File: config.mk
export PLATFORM = ihp-sg13g2
export DESIGN_NAME = seq_scan_ctrl
export DESIGN_NICKNAME = d
export VERILOG_FILES = /design/src/rtl/seq_scan_pkg.sv /design/src/rtl/seq_pat_match.sv /design/src/rtl/seq_scan_ctrl.sv
export SDC_FILE = /design/constraint.sdc
export NUM_CORES = 1
export LEC_CHECK = 0
export BUFFER_PORTS_ARGS = -buffer_cell sg13g2_buf_4
export CAP_MARGIN = 20
export CELL_PAD_IN_SITES_DETAIL_PLACEMENT = 1
export CELL_PAD_IN_SITES_GLOBAL_PLACEMENT = 2
export CORE_UTILIZATION = 36
export DETAILED_ROUTE_END_ITERATION = 6
export PLACE_DENSITY = 0.9
export SETUP_SLACK_MARGIN = 0.4
export SLEW_MARGIN = 25
export SYNTH_ARGS = -nofsm -noshare
export SYNTH_HDL_FRONTEND = slang
export SYNTH_SLANG_ARGS = --single-unit
export TNS_END_PERCENT = 30
File: constraint.sdc
create_clock -name clk -period 1.4 [get_ports clk]
set_input_delay 0.14 -clock clk [delete_from_list [all_inputs] [get_ports clk]]
set_output_delay 0.14 -clock clk [all_outputs]
set_load 0.02 [all_outputs]
File: src/rtl/seq_scan_pkg.sv
`default_nettype none
// ============================================================================
// Module      : seq_scan_pkg
// Description : Shared types and helpers for the programmable serial pattern
//               scan controller (seq_scan_ctrl / seq_pat_match).
// Revision    : 1.0 - initial release
// ============================================================================
package seq_scan_pkg;

    localparam int PAT_MAX_DEF = 8;
    localparam int CNT_W_DEF   = 8;
    localparam int TMO_W_DEF   = 16;

    // Run sequencing states
    typedef enum logic [1:0] {
        ST_IDLE = 2'd0,
        ST_ARM  = 2'd1,
        ST_SCAN = 2'd2,
        ST_DONE = 2'd3
    } state_t;

    // Force a requested pattern length into the legal range 1..pat_max
    function automatic int clamp_len(input int len, input int pat_max);
        if (len < 1) begin
            return 1;
        end else if (len > pat_max) begin
            return pat_max;
        end else begin
            return len;
        end
    endfunction

endpackage
`default_nettype wire

File: src/rtl/seq_pat_match.sv
`default_nettype none
// ============================================================================
// Module      : seq_pat_match
// Description : Serial history shifter with fill counter and length-masked
//               pattern compare. hit is combinational and describes the
//               sample being shifted in this cycle.
// Revision    : 1.0 - initial release
// ============================================================================
module seq_pat_match
    import seq_scan_pkg::*;
#(
    parameter int PAT_MAX = PAT_MAX_DEF,
    parameter int LEN_W   = $clog2(PAT_MAX + 1)
) (
    input  logic               clk,
    input  logic               rst,
    input  logic               shift,
    input  logic               clr,
    input  logic               x,
    input  logic [LEN_W-1:0]   len,
    input  logic [PAT_MAX-1:0] pattern,
    input  logic               overlap,
    output logic               hit
);

    logic [PAT_MAX-1:0] hist_q, hist_d, w_hist_next;
    logic [LEN_W-1:0]   fill_q, fill_d, w_fill_next;
    logic [PAT_MAX-1:0] w_mask;

    // Newest bit enters at bit 0
    generate
        if (PAT_MAX > 1) begin : g_hist_wide
            assign w_hist_next = {hist_q[PAT_MAX-2:0], x};
        end else begin : g_hist_one
            assign w_hist_next = x;
        end
    endgenerate

    // Fill saturates once the whole history holds valid bits
    assign w_fill_next = (fill_q >= LEN_W'(PAT_MAX)) ? fill_q : fill_q + 1'b1;

    // Only the low len bits take part in the compare
    always_comb begin
        w_mask = '0;
        for (int i = 0; i < PAT_MAX; i++) begin
            w_mask[i] = (i < 32'(len));
        end
    end

    assign hit = shift && (w_fill_next >= len) &&
                 ((w_hist_next & w_mask) == (pattern & w_mask));

    // Next history/fill: clear on arm, restart fill after a non-overlapping hit
    always_comb begin
        hist_d = hist_q;
        fill_d = fill_q;
        if (clr) begin
            hist_d = '0;
            fill_d = '0;
        end else if (shift) begin
            hist_d = w_hist_next;
            fill_d = (hit && !overlap) ? '0 : w_fill_next;
        end
    end

    // History and fill registers
    always_ff @(posedge clk or negedge rst) begin
        if (!rst) begin
            hist_q <= '0;
            fill_q <= '0;
        end else begin
            hist_q <= hist_d;
            fill_q <= fill_d;
        end
    end

endmodule
`default_nettype wire

File: src/rtl/seq_scan_ctrl.sv
`default_nettype none
// ============================================================================
// Module      : seq_scan_ctrl
// Description : Arms and sequences a programmable serial pattern detector,
//               counts matches and ends a run on target count or timeout.
//               Optional macro SEQ_SCAN_TSTAMP_EN adds first_ts, the number
//               of qualified samples from start up to the first hit.
// Revision    : 1.0 - initial release
// ============================================================================
module seq_scan_ctrl
    import seq_scan_pkg::*;
#(
    parameter int PAT_MAX = PAT_MAX_DEF,
    parameter int CNT_W   = CNT_W_DEF,
    parameter int TMO_W   = TMO_W_DEF
) (
    input  logic                         clk,
    input  logic                         rst,
    input  logic [PAT_MAX-1:0]           cfg_pattern,
    input  logic [$clog2(PAT_MAX+1)-1:0] cfg_len,
    input  logic                         cfg_overlap,
    input  logic [CNT_W-1:0]             cfg_target,
    input  logic [TMO_W-1:0]             cfg_timeout,
    input  logic                         start,
    input  logic                         abort,
    input  logic                         x,
    input  logic                         x_valid,
    output logic                         busy,
    output logic                         match,
    output logic [CNT_W-1:0]             match_cnt,
    output logic                         done,
`ifdef SEQ_SCAN_TSTAMP_EN
    output logic [TMO_W-1:0]             first_ts,
`endif
    output logic                         timeout_flag
);

    localparam int LEN_W = $clog2(PAT_MAX + 1);

    state_t             state_q, state_d;
    logic [PAT_MAX-1:0] pat_q, pat_d;
    logic [LEN_W-1:0]   len_q, len_d;
    logic               ovl_q, ovl_d;
    logic [CNT_W-1:0]   tgt_q, tgt_d;
    logic [TMO_W-1:0]   tmo_q, tmo_d;
    logic [CNT_W-1:0]   match_cnt_q, match_cnt_d;
    logic [TMO_W-1:0]   tmo_cnt_q, tmo_cnt_d;
    logic               timeout_flag_q, timeout_flag_d;
    logic               match_q, match_d;
    logic               done_q, done_d;
`ifdef SEQ_SCAN_TSTAMP_EN
    logic [TMO_W-1:0]   ts_cnt_q, ts_cnt_d;
    logic [TMO_W-1:0]   first_ts_q, first_ts_d;
    logic               hit_seen_q, hit_seen_d;
`endif

    logic               w_hit;
    logic               w_shift;
    logic               w_clr;
    logic [LEN_W-1:0]   w_len_clamped;
    logic [CNT_W-1:0]   w_cnt_inc;
    logic [TMO_W-1:0]   w_tmo_inc;
    logic               w_tgt_hit;
    logic               w_tmo_hit;

    assign w_shift       = (state_q == ST_SCAN) && x_valid;
    assign w_len_clamped = LEN_W'(clamp_len(32'(cfg_len), PAT_MAX));
    assign w_cnt_inc     = (&match_cnt_q) ? match_cnt_q : match_cnt_q + 1'b1;
    assign w_tmo_inc     = tmo_cnt_q + 1'b1;
    // Wide compare so a saturated count never aliases onto the target
    assign w_tgt_hit     = (tgt_q != '0) &&
                           (({1'b0, match_cnt_q} + 1'b1) == {1'b0, tgt_q});
    assign w_tmo_hit     = (tmo_q != '0) && (w_tmo_inc == tmo_q);

    seq_pat_match #(
        .PAT_MAX (PAT_MAX),
        .LEN_W   (LEN_W)
    ) u_pat_match (
        .clk     (clk),
        .rst     (rst),
        .shift   (w_shift),
        .clr     (w_clr),
        .x       (x),
        .len     (len_q),
        .pattern (pat_q),
        .overlap (ovl_q),
        .hit     (w_hit)
    );

    // Next-state, shadow config and counter updates; abort beats hit beats timeout
    always_comb begin
        state_d        = state_q;
        pat_d          = pat_q;
        len_d          = len_q;
        ovl_d          = ovl_q;
        tgt_d          = tgt_q;
        tmo_d          = tmo_q;
        match_cnt_d    = match_cnt_q;
        tmo_cnt_d      = tmo_cnt_q;
        timeout_flag_d = timeout_flag_q;
        match_d        = 1'b0;
        done_d         = 1'b0;
        w_clr          = 1'b0;
`ifdef SEQ_SCAN_TSTAMP_EN
        ts_cnt_d       = ts_cnt_q;
        first_ts_d     = first_ts_q;
        hit_seen_d     = hit_seen_q;
`endif
        case (state_q)
            ST_IDLE: begin
                if (start) begin
                    pat_d          = cfg_pattern;
                    len_d          = w_len_clamped;
                    ovl_d          = cfg_overlap;
                    tgt_d          = cfg_target;
                    tmo_d          = cfg_timeout;
                    match_cnt_d    = '0;
                    tmo_cnt_d      = '0;
                    timeout_flag_d = 1'b0;
                    w_clr          = 1'b1;
`ifdef SEQ_SCAN_TSTAMP_EN
                    ts_cnt_d       = '0;
                    first_ts_d     = '0;
                    hit_seen_d     = 1'b0;
`endif
                    state_d        = ST_ARM;
                end
            end
            ST_ARM: begin
                state_d = abort ? ST_IDLE : ST_SCAN;
            end
            ST_SCAN: begin
                if (abort) begin
                    state_d = ST_IDLE;
                end else begin
`ifdef SEQ_SCAN_TSTAMP_EN
                    if (x_valid && !hit_seen_q) begin
                        ts_cnt_d = ts_cnt_q + 1'b1;
                        if (w_hit) begin
                            first_ts_d = ts_cnt_q + 1'b1;
                            hit_seen_d = 1'b1;
                        end
                    end
`endif
                    if (w_hit) begin
                        match_d     = 1'b1;
                        match_cnt_d = w_cnt_inc;
                        tmo_cnt_d   = '0;
                        if (w_tgt_hit) begin
                            done_d  = 1'b1;
                            state_d = ST_DONE;
                        end
                    end else if (w_tmo_hit) begin
                        tmo_cnt_d      = w_tmo_inc;
                        timeout_flag_d = 1'b1;
                        done_d         = 1'b1;
                        state_d        = ST_DONE;
                    end else begin
                        tmo_cnt_d = w_tmo_inc;
                    end
                end
            end
            ST_DONE: begin
                state_d = ST_IDLE;
            end
            default: begin
                state_d = ST_IDLE;
            end
        endcase
    end

    // State, shadow config, counters and registered pulses
    always_ff @(posedge clk or negedge rst) begin
        if (!rst) begin
            state_q        <= ST_IDLE;
            pat_q          <= '0;
            len_q          <= '0;
            ovl_q          <= 1'b0;
            tgt_q          <= '0;
            tmo_q          <= '0;
            match_cnt_q    <= '0;
            tmo_cnt_q      <= '0;
            timeout_flag_q <= 1'b0;
            match_q        <= 1'b0;
            done_q         <= 1'b0;
`ifdef SEQ_SCAN_TSTAMP_EN
            ts_cnt_q       <= '0;
            first_ts_q     <= '0;
            hit_seen_q     <= 1'b0;
`endif
        end else begin
            state_q        <= state_d;
            pat_q          <= pat_d;
            len_q          <= len_d;
            ovl_q          <= ovl_d;
            tgt_q          <= tgt_d;
            tmo_q          <= tmo_d;
            match_cnt_q    <= match_cnt_d;
            tmo_cnt_q      <= tmo_cnt_d;
            timeout_flag_q <= timeout_flag_d;
            match_q        <= match_d;
            done_q         <= done_d;
`ifdef SEQ_SCAN_TSTAMP_EN
            ts_cnt_q       <= ts_cnt_d;
            first_ts_q     <= first_ts_d;
            hit_seen_q     <= hit_seen_d;
`endif
        end
    end

    assign busy         = (state_q == ST_ARM) || (state_q == ST_SCAN);
    assign match        = match_q;
    assign match_cnt    = match_cnt_q;
    assign done         = done_q;
    assign timeout_flag = timeout_flag_q;
`ifdef SEQ_SCAN_TSTAMP_EN
    assign first_ts     = first_ts_q;
`endif

endmodule
`default_nettype wire

### Word level (Yosys, flattened, before mapping)

Cells that the tools add are included.

| storage, ports and cells | value |
|---|---|
| register bits after elaboration | 77 |
| output and inout bits | 12 |
| input port bits | 43 |
| logic and storage cells | 103 |

| operators by class | value |
|---|---|
| reduce and logical (&&, ||, !) cells | 19 |
| add/subtract/negate cells | 4 |
| equality and inequality tests | 14 |
| order comparisons | 12 |
| bitwise operators | 2 |
| muxes and demuxes | 39 |

Operator list:

| kind | count |
|---|---|
| $mux 16 | 3 |
| $mux 8 | 4 |
| $pmux 16 s2 | 1 |
| $mux 4 | 6 |
| $add 16x1->16 const B | 1 |
| $and 8x8->8 | 2 |
| $eq 16x16->1 | 1 |
| $lt 3x4->1 const A | 4 |
| $pmux 8 s2 | 1 |
| $reduce_bool 16->1 | 1 |
| $mux 1 | 14 |
| $mux 7 | 2 |
| $mux 2 | 6 |
| $ne 2x2->1 const B | 5 |
| $reduce_and 5->1 | 2 |
| $add 8x1->9 const B | 1 |
| $eq 9x8->1 | 1 |
| $add 8x1->8 const B | 1 |
| $eq 8x8->1 | 1 |
| $lt 1x4->1 const A | 2 |
| $lt 2x4->1 const A | 2 |
| $pmux 2 s4 | 1 |
| $reduce_and 8->1 | 1 |
| $reduce_bool 8->1 | 1 |
| 18 further kinds | 26 |

### Logic depth before layout (Yosys ltp)

Gate-level depths: netlist (run 1).

| depth | value |
|---|---|
| word-level depth | 9 |
| mapped depth | 11 |
| gate-level depth less buffers | 7 |

### Cells and area by module

Synthesis (run 1) repeated with hierarchy kept, for this count alone.

| unflattened totals | value |
|---|---|
| cell total of the unflattened synthesis | 485 |
| area total of the unflattened synthesis | 8064.8 um^2 |

By module, submodules not included:

| module | cells each | seq. area each (um^2) | instances | area each (um^2) |
|---|---|---|---|---|
| seq_scan_ctrl | 378 | 3233.3 | 1 | 6598.9 |
| seq_pat_match | 107 | 538.9 | 1 | 1466.0 |

### Worst setup path before layout (run 1)

Ideal clock, no wire load.

| timing | value |
|---|---|
| path kind | register -> register |
| start | reg state_q[1] |
| end | reg match_cnt_q[0], in the netlist match_cnt[0] |
| data required time | 1.272 ns |
| buffers on the path | 3 |
| library setup time | 0.128 ns |
| cell stages (with the launch flop) | 11 |
| clock period less this slack | 1.459 ns |
| setup slack | -0.059 ns |
| arrival | 1.331 ns |
| cells stage by stage | dfrbpq_1 nor2b_2 buf_8 and2_2 buf_8 nand4_1 a221oi_1 and3_1 buf_8 mux2_1 o21ai_1 |

| on the way | value |
|---|---|
| longest elaborated chain between the ends | 6 |
| elaborated cells on any way between the ends | 12 |
| classes of those cells | eq/ne (5); mux (1); reduce/logical (6) |

RTL lines:

| what | RTL line | source |
|---|---|---|
| start: declaration | seq_scan_ctrl.sv:40 | `state_t state_q, state_d;` |
| start signal: assignment | seq_scan_ctrl.sv:192 | `state_q <= state_d;` |
| $eq 2x2->1 | seq_scan_ctrl.sv:66, seq_scan_ctrl.sv:109 |  |
| $logic_and 1x1->1 | seq_scan_ctrl.sv:66 | `assign w_shift = (state_q == ST_SCAN) && x_valid;` |
| $logic_and 1x1->1 (2 in series) | seq_pat_match.sv:50 | `assign hit = shift && (w_fill_next >= len) &&` |
| $ne 2x1->1 (no source line) | - |  |
| $reduce_and 5->1 (no source line) | - |  |
| end signal: assignment | seq_scan_ctrl.sv:198 | `match_cnt_q <= match_cnt_d;` |
| end: declaration | seq_scan_ctrl.sv:46 | `logic [CNT_W-1:0] match_cnt_q, match_cnt_d;` |

Parallel ways exist; a longest one is shown, timed or not.
A chain may end at the register's enable or synchronous reset.

### Worst setup path after layout (run 1)

| timing | value |
|---|---|
| start | reg u_pat_match.fill_q[0] |
| end | reg tmo_cnt_q[10] |

| on the way | value |
|---|---|
| longest elaborated chain between the ends | 8 |
| elaborated cells on any way between the ends | 9 |
| classes of those cells | add/sub (1); order compare (2); mux (4); reduce/logical (2) |

RTL lines:

| what | RTL line | source |
|---|---|---|
| start: declaration | seq_pat_match.sv:27 | `logic [LEN_W-1:0] fill_q, fill_d, w_fill_next;` |
| start signal: assignment | seq_pat_match.sv:73 | `fill_q <= fill_d;` |
| $add 4x1->4 / $ge 4x4->1 (equally long branches) | seq_pat_match.sv:40 | `assign w_fill_next = (fill_q >= LEN_W'(PAT_MAX)) ? fill_q : fill_q + 1'b1;` |
| $mux 4 (*) | seq_pat_match.sv:40 |  |
| $ge 4x4->1 (*) | seq_pat_match.sv:50 |  |
| $logic_and 1x1->1 (*) (2 in series) | seq_pat_match.sv:50 |  |
| $mux 16 (*) | seq_scan_ctrl.sv:145 | `if (w_hit) begin` |
| $mux 16 (*) | seq_scan_ctrl.sv:133 | `if (abort) begin` |
| $pmux 16 s2 (*) | seq_scan_ctrl.sv:109 | `case (state_q)` |
| end signal: assignment | seq_scan_ctrl.sv:199 | `tmo_cnt_q <= tmo_cnt_d;` |
| end: declaration | seq_scan_ctrl.sv:47 | `logic [TMO_W-1:0] tmo_cnt_q, tmo_cnt_d;` |

Mark *: on every way between the ends. The rest lies on a longest branch, timed or not. The select of a mux whose other input is x is not followed.

==> results of run 1 <==
[state kept, by name (all words and copies together) (netlist names)]
signal,cells
tmo_cnt_q,16
tmo_q,16
match_cnt,8
pat_q,8
tgt_q,8
u_pat_match.hist_q,7
len_q,4
u_pat_match.fill_q,4
state_q,2
done,1
match,1
ovl_q,1
timeout_flag,1
[area by class of cell]
cell class | count | area, um^2
fillers | 1581 | 11800
inverters | 22 | 120
flip-flops and latches | 77 | 3790
clock buffers | 29 | 836
clock inverters | 3 | 16.3
repair buffers | 213 | 2500
multi-input cells | 377 | 4180
[metal layers]
layer | vias up | wire length (um) | global-route usage (%)
Metal1 | 2285 | - | -
Metal2 | 2179 | 12200 | 21.3
Metal3 | 112 | 8050 | 10.9
Metal5 | - | 0 | 0
Metal4 | 0 | 769 | 0.150
[path summary, 6_finish.rpt]
kind                                             from       endpoint  slack [ps]
worst min register to register           timeout_flag   timeout_flag         320
worst min-delay path                  cfg_timeout[13]      tmo_q[13]          30
min in group asynchronous                         rst       pat_q[4]          70
max in group asynchronous                         rst       tgt_q[2]         850
worst max-delay path            u_pat_match.fill_q[0]  tmo_cnt_q[10]        -130
worst max register to register  u_pat_match.fill_q[0]  tmo_cnt_q[10]        -130
[timing repair]
item | in CTS | in global routing
gates cloned | 0 | 0
gates resized for setup | 42 | 40
pin swaps | 36 | 41
setup buffers | 8 | 13
endpoints found under the setup margin | 73 | 70
hold buffers | 5 | 2
endpoints found under the hold margin | 5 | 2
[placed cells by master, fill, tap and decap left out, drive strengths merged, types with 21 or more instances in the layout]
master  synthesis  layout
buf            43     235
dfrbpq         77      77
nand2          57      57
mux2           35      35
nand3          33      33
o21ai          31      31
inv            22      25
nor3           21      21
[cells by family (layout without fill, tap and decap cells)]
group / count (synthesis) / after routing
xor+xnor: 29 / 29
flops: 77 / 77
simple gates: 232 / 232
compound gates: 80 / 80
buf+inv: 65 / 267
mux: 36 / 36
[power by group through the flow]
stage	combinational (mW)	sequential [mW]	clock (mW)
final	2.74	4.23	2.61
after global routing	2.98	4.30	2.75
after CTS	2.40	4.23	2.65
after detailed placement	2.23	4.23	0
after global placement	2.14	4.20	0
after floorplan	1.60	4.09	0
[worst max-delay path: cells and delay by family, from the launching register on]
family	cells	cell delay [ps]
simple gates	6	580
buf+inv	3	390
compound gates	1	210
flops	1	200
[through the flow]
step           instances  util (%)  area [um^2]
6_report             721      49.3        11400
5_1_grt              721      49.3        11400
2_1_floorplan        519         -         8550
3_3_place_gp         661      42.1         9770
3_5_place_dp         661      42.1         9770
4_1_cts              706      47.2        11000
==> results.json, run 1 <==
{
  "min_period_over_period_pct": 109,
  "cts_sinks": 77,
  "io_buffers": 54,
  "worst_slew_pin_slew_ps": 342,
  "rsz0062_at_grt": "true",
  "drt-pass1-iter-count": 4,
  "ioPinCount": 55,
  "yosysTopAreaCellShare_pct": 44.2,
  "clock_latency_ps": 300,
  "vias": 4576,
  "synth_largest_area_cell": "dfrbpq_1",
  "syn_area_um2": 8530,
  "ctsHtreeMaxLevel": 4,
  "yosys.area_share.simple_pct": 25.1,
  "synthTopCellsByCount": "dfrbpq_1 (77), nand2_1 (56), mux2_1 (35)",
  "track_usage_pct": 7.79,
  "synthCells": 519,
  "ctsRootBufferMaster": "buf_8",
  "violations": "max-fanout violations, negative setup slack",
  "cp.required_ps": 1560,
  "drt-total-wl_mm": 21.0,
  "start_util_pct": 36.7,
  "wl_per_cell_um": 29.2,
  "fp.dieH_um": 189,
  "drc_errors": 0,
  "fmax_mhz": 653,
  "area_growth_pct": 34.2,
  "critPathMaxStageDelay_ps": 210,
  "setup-violations-final": 32,
  "worstSetupPathType": "reg -> reg",
  "synth_comb_area_leader": "simple AND/OR/NAND/NOR gates",
  "intPower_mw": 7.13,
  "antenna_found_initial": 0,
  "hold_slack_ps": 29.4,
  "postRouteAntennaNets": 0,
  "min_path_type": "in -> reg",
  "crit_path_end_kind": "flop",
  "clkTransAtPathRegs_ps": 30,
  "drive_above_1_share_pct": 20.9,
  "hpwl_mm": 15.2,
  "cts_made_buffers": 17,
  "vias_per_cell": 6.35,
  "drv_fanout": 1,
  "timing.final.ws_setup_ps": -132,
  "ys_warn_count": 1,
  "cap_violations": 0,
  "path_cells": "nand3_1 -> nand2_2 -> nand4_1 -> a221oi_1 -> buf_2 -> nand3_1 -> buf_2 -> buf_8 -> nand4_1 -> nand3_1",
  "yosys-mux-area-fraction_pct": 7.89,
  "cts_tree": "done",
  "drtIter0Drc": 248,
  "synth_cell_types": 35,
  "clock_power_share_pct": 27.2,
  "p_sw_share_pct": 25.6,
  "report.power.total_mw": 9.58,
  "setup_tns_ps": -2760,
  "fp.dieW_um": 189,
  "critical_path_peak_fanout": 8,
  "slew_violations": 0,
  "clockBufferDepth": 2,
  "min_period_ps": 1530,
  "die_area_um2": 35700,
  "slew_headroom_pct": 86.4,
  "taps": 0,
  "preCtsSetupSlack_ps": -154,
  "switchingPower_mw": 2.45,
  "skew_ps": 18.1,
  "synth_area_per_cell_um2": 16.4,
  "status": "finished, violations left",
  "diodes": 0,
  "p_seq_share_pct": 44.2,
  "grt_pass1_wl_mm": 32.1,
  "ys_seq_area_share_pct": 44.2,
  "rows": 40,
  "cellLeakagePower_nw": 750,
  "synth_area_leaders": "dfrbpq_1 (44%), mux2_1 (7.4%), nand2_1 (4.8%)",
  "syn_nets": 562,
  "fp.coreArea_um2": 23200,
  "gp_congestion": 0.487,
  "grt_overflow_total": 0,
  "yosysMostFrequentCell": "dfrbpq_1",
  "grt_max_degree": 17,
  "synth-xor-area-share_pct": 4.94,
  "synthFlopType": "dfrbpq_1",
  "hold_depth": 2,
  "vdd_ir_drop_max_mv": 15.0,
  "worstPathArrival_ps": 1700,
  "grt_pass1_vias": 4650,
  "synth_compound_area_share_pct": 9.87,
  "fin_nets": 751,
  "hold_viol": 0,
  "cpMostUsedCell": "nand3_1",
  "yosys_register_bits": 77,
  "start_kind": "flop",
  "combPwrFrac_pct": 28.6,
  "cp_slowest_cell": "a221oi_1",
  "power_density_nw_per_um2": 837,
  "rr_worst_depth": 10
}
Note: power is estimated with default switching activity, not from simulation.
==> run 2: changes to the inputs <==
Settings changed: REMOVE_ABC_BUFFERS set to 1, SLEW_MARGIN 25 to 0.
==> results.json, run 2 (synthesized netlist as in run 1, its figures left out) <==
{
  "diodes": 0,
  "fmax_mhz": 663,
  "vias_per_cell": 6.29,
  "clkTransAtPathRegs_ps": 30,
  "switchingPower_mw": 2.31,
  "drive_above_1_share_pct": 19.1,
  "start_util_pct": 36.7,
  "worst_slew_pin_slew_ps": 262,
  "timing.final.ws_setup_ps": -107,
  "clockBufferDepth": 2,
  "rr_startpoint": "len_q[1]",
  "grt_overflow_total": 0,
  "wl_metal2_mm": 11.4,
  "worstPathArrival_ps": 1670,
  "vias": 4450,
  "ctsRootBufferMaster": "buf_8",
  "min_from": "cfg_overlap",
  "worstSetupPathType": "reg -> reg",
  "skew_ps": 16.0,
  "drt-total-wl_mm": 19.8,
  "reg2reg_to": "tmo_cnt_q[4]",
  "layoutNonFillerInstCount": 708,
  "fp.coreArea_um2": 23200,
  "status": "finished, violations left",
  "cts_made_buffers": 17,
  "rsz0062_at_grt": "true",
  "hold_depth": 3,
  "gp_congestion": 0.478,
  "path_cells": "buf_2 -> nand2b_1 -> nand3_1 -> a221oi_1 -> a22oi_1 -> and3_2 -> buf_8 -> or4_1 -> nand3_1",
  "wl_per_cell_um": 27.9,
  "slew_headroom_pct": 89.6,
  "mostFrequentLayoutCells": "buf_1 (123), dfrbpq_1 (67), nand2_1 (54), buf_4 (54), mux2_1 (35)",
  "crit_cells": 9,
  "io_buffers": 54,
  "hold_viol": 0,
  "hold_slack_ps": 22.0,
  "critPathMaxStageDelay_ps": 210,
  "clock_latency_ps": 300,
  "start_kind": "flop",
  "p_sw_share_pct": 25.0,
  "postRouteAntennaNets": 0,
  "wl_metal4_um": 732,
  "cts_tree": "done",
  "grt_pass1_wl_mm": 31.4,
  "whs_endpoint": "ovl_q",
  "taps": 0,
  "area_growth_pct": 30.4,
  "drt-pass1-iter-count": 4,
  "clock_power_share_pct": 26.8,
  "design_area_um2": 11100,
  "fp.dieW_um": 189,
  "place_area_um2": 9850,
  "fin_nets": 750,
  "cp_slowest_cell": "dfrbpq_2",
  "ioPinCount": 55,
  "grt_pass1_vias": 4693,
  "antenna_found_initial": 0,
  "min_path_type": "in -> reg",
  "slew_violations": 0,
  "cap_violations": 0,
  "cts_sinks": 77,
  "cpMostUsedCell": "nand3_1",
  "cp_num_buf_inv": 2,
  "ctsHtreeMaxLevel": 4,
  "die_area_um2": 35700,
  "min_period_ps": 1510,
  "p_seq_share_pct": 45.8,
  "drc_errors": 0,
  "hpwl_mm": 14.8,
  "final_common_cell": "buf_1",
  "intPower_mw": 6.91,
  "violations": "max-fanout violations, negative setup slack",
  "power_density_nw_per_um2": 829,
  "dpl.cell_count": 668,
  "crit_family": "simple AND/OR/NAND/NOR gates",
  "r2r_setup_slack_ps": -110,
  "combPwrFrac_pct": 27.4,
  "fp.dieH_um": 189,
  "critical_path_peak_fanout": 8,
  "wl_metal3_mm": 7.61,
  "grt_max_degree": 17,
  "reg_top3": "tmo_cnt_q (16), tmo_q (16)",
  "cp.required_ps": 1570,
  "crit_path_end_kind": "flop",
  "rr_worst_depth": 9,
  "rows": 40,
  "vdd_ir_drop_max_mv": 14.8,
  "drv_fanout": 1,
  "drtIter0Drc": 308,
  "min_period_over_period_pct": 108,
  "cellLeakagePower_nw": 767,
  "track_usage_pct": 7.56,
  "setup-violations-final": 31
}
-- run 2: cell types whose count changed in the layout (fill, tap and decap cells not counted), sizes merged --
| cell | delta |
|---|---|
| dlygate4sd3 | -3 |
| buf | -10 |
-- run 2: worst max path at each step --
| stage | startpoint | to | slack, ps |
|---|---|---|---|
| after floorplan | state_q[0] | match_cnt[2] | -500 |
| after detailed placement | len_q[1] | match_cnt[5] | -100 |
| after global routing | len_q[1] | tmo_cnt_q[1] | -240 |
| final | len_q[1] | tmo_cnt_q[4] | -110 |
| after CTS | len_q[1] | timeout_flag | -60 |
| after global placement | x | match_cnt[3] | -70 |
-- run 2: final cells by class --
cell class | instances | area (um^2)
Sequential cell | 77 | 3790
Multi-Input combinational cell | 377 | 4140
Fill cell | 1591 | 12100
Clock inverter | 3 | 16.3
Inverter | 22 | 120
Clock buffer | 17 | 749
Timing Repair Buffer | 212 | 2310
-- run 2: worst register-to-register path, stage delays in order (launching register included) --
cell,delay (ps)
dfrbpq_2,210
buf_2,90
nand2b_1,70
nand3_1,130
a221oi_1,210
a22oi_1,170
and3_2,160
buf_8,100
or4_1,190
nand3_1,50
-- run 2: metal layers --
layer,up-vias,share of wire [%],track usage (%)
Metal1,2261,-,-
Metal2,2078,58,20.9
Metal3,109,38,10.6
Metal4,2,3.7,0
Metal5,-,0.010,0
-- run 2: metrics by stage --
stage / util, % / TNS, ps / setup WS, ps / power (mW)
detailed placement: 42.4 / -1630 / -99.3 / 6.47
CTS: 46.5 / -583 / -61.3 / 9.06
finish: 47.9 / -2000 / -107 / 9.22
global placement: 42.4 / -361 / -70.3 / 6.36
global route: 47.9 / -6000 / -236 / 9.69
floorplan: - / -12760 / -500 / 5.54
-- run 2: power by group through the flow --
stage | Clock (mW) | Sequential [mW] | Combinational, mW
floorplan | 0 | 4.13 | 1.41
global placement | 0 | 4.21 | 2.15
detailed placement | 0 | 4.23 | 2.24
CTS | 2.50 | 4.22 | 2.33
global route | 2.61 | 4.29 | 2.79
finish | 2.47 | 4.22 | 2.53
-- run 2: what timing repair did --
| action | 4_1_cts | 5_1_grt |
|---|---|---|
| hold endpoints to repair | 3 | 1 |
| gates resized for setup | 21 | 42 |
| setup endpoints to repair | 73 | 72 |
| pin swaps | 29 | 21 |
| hold buffers | 3 | 1 |
| setup buffers | 11 | 5 |
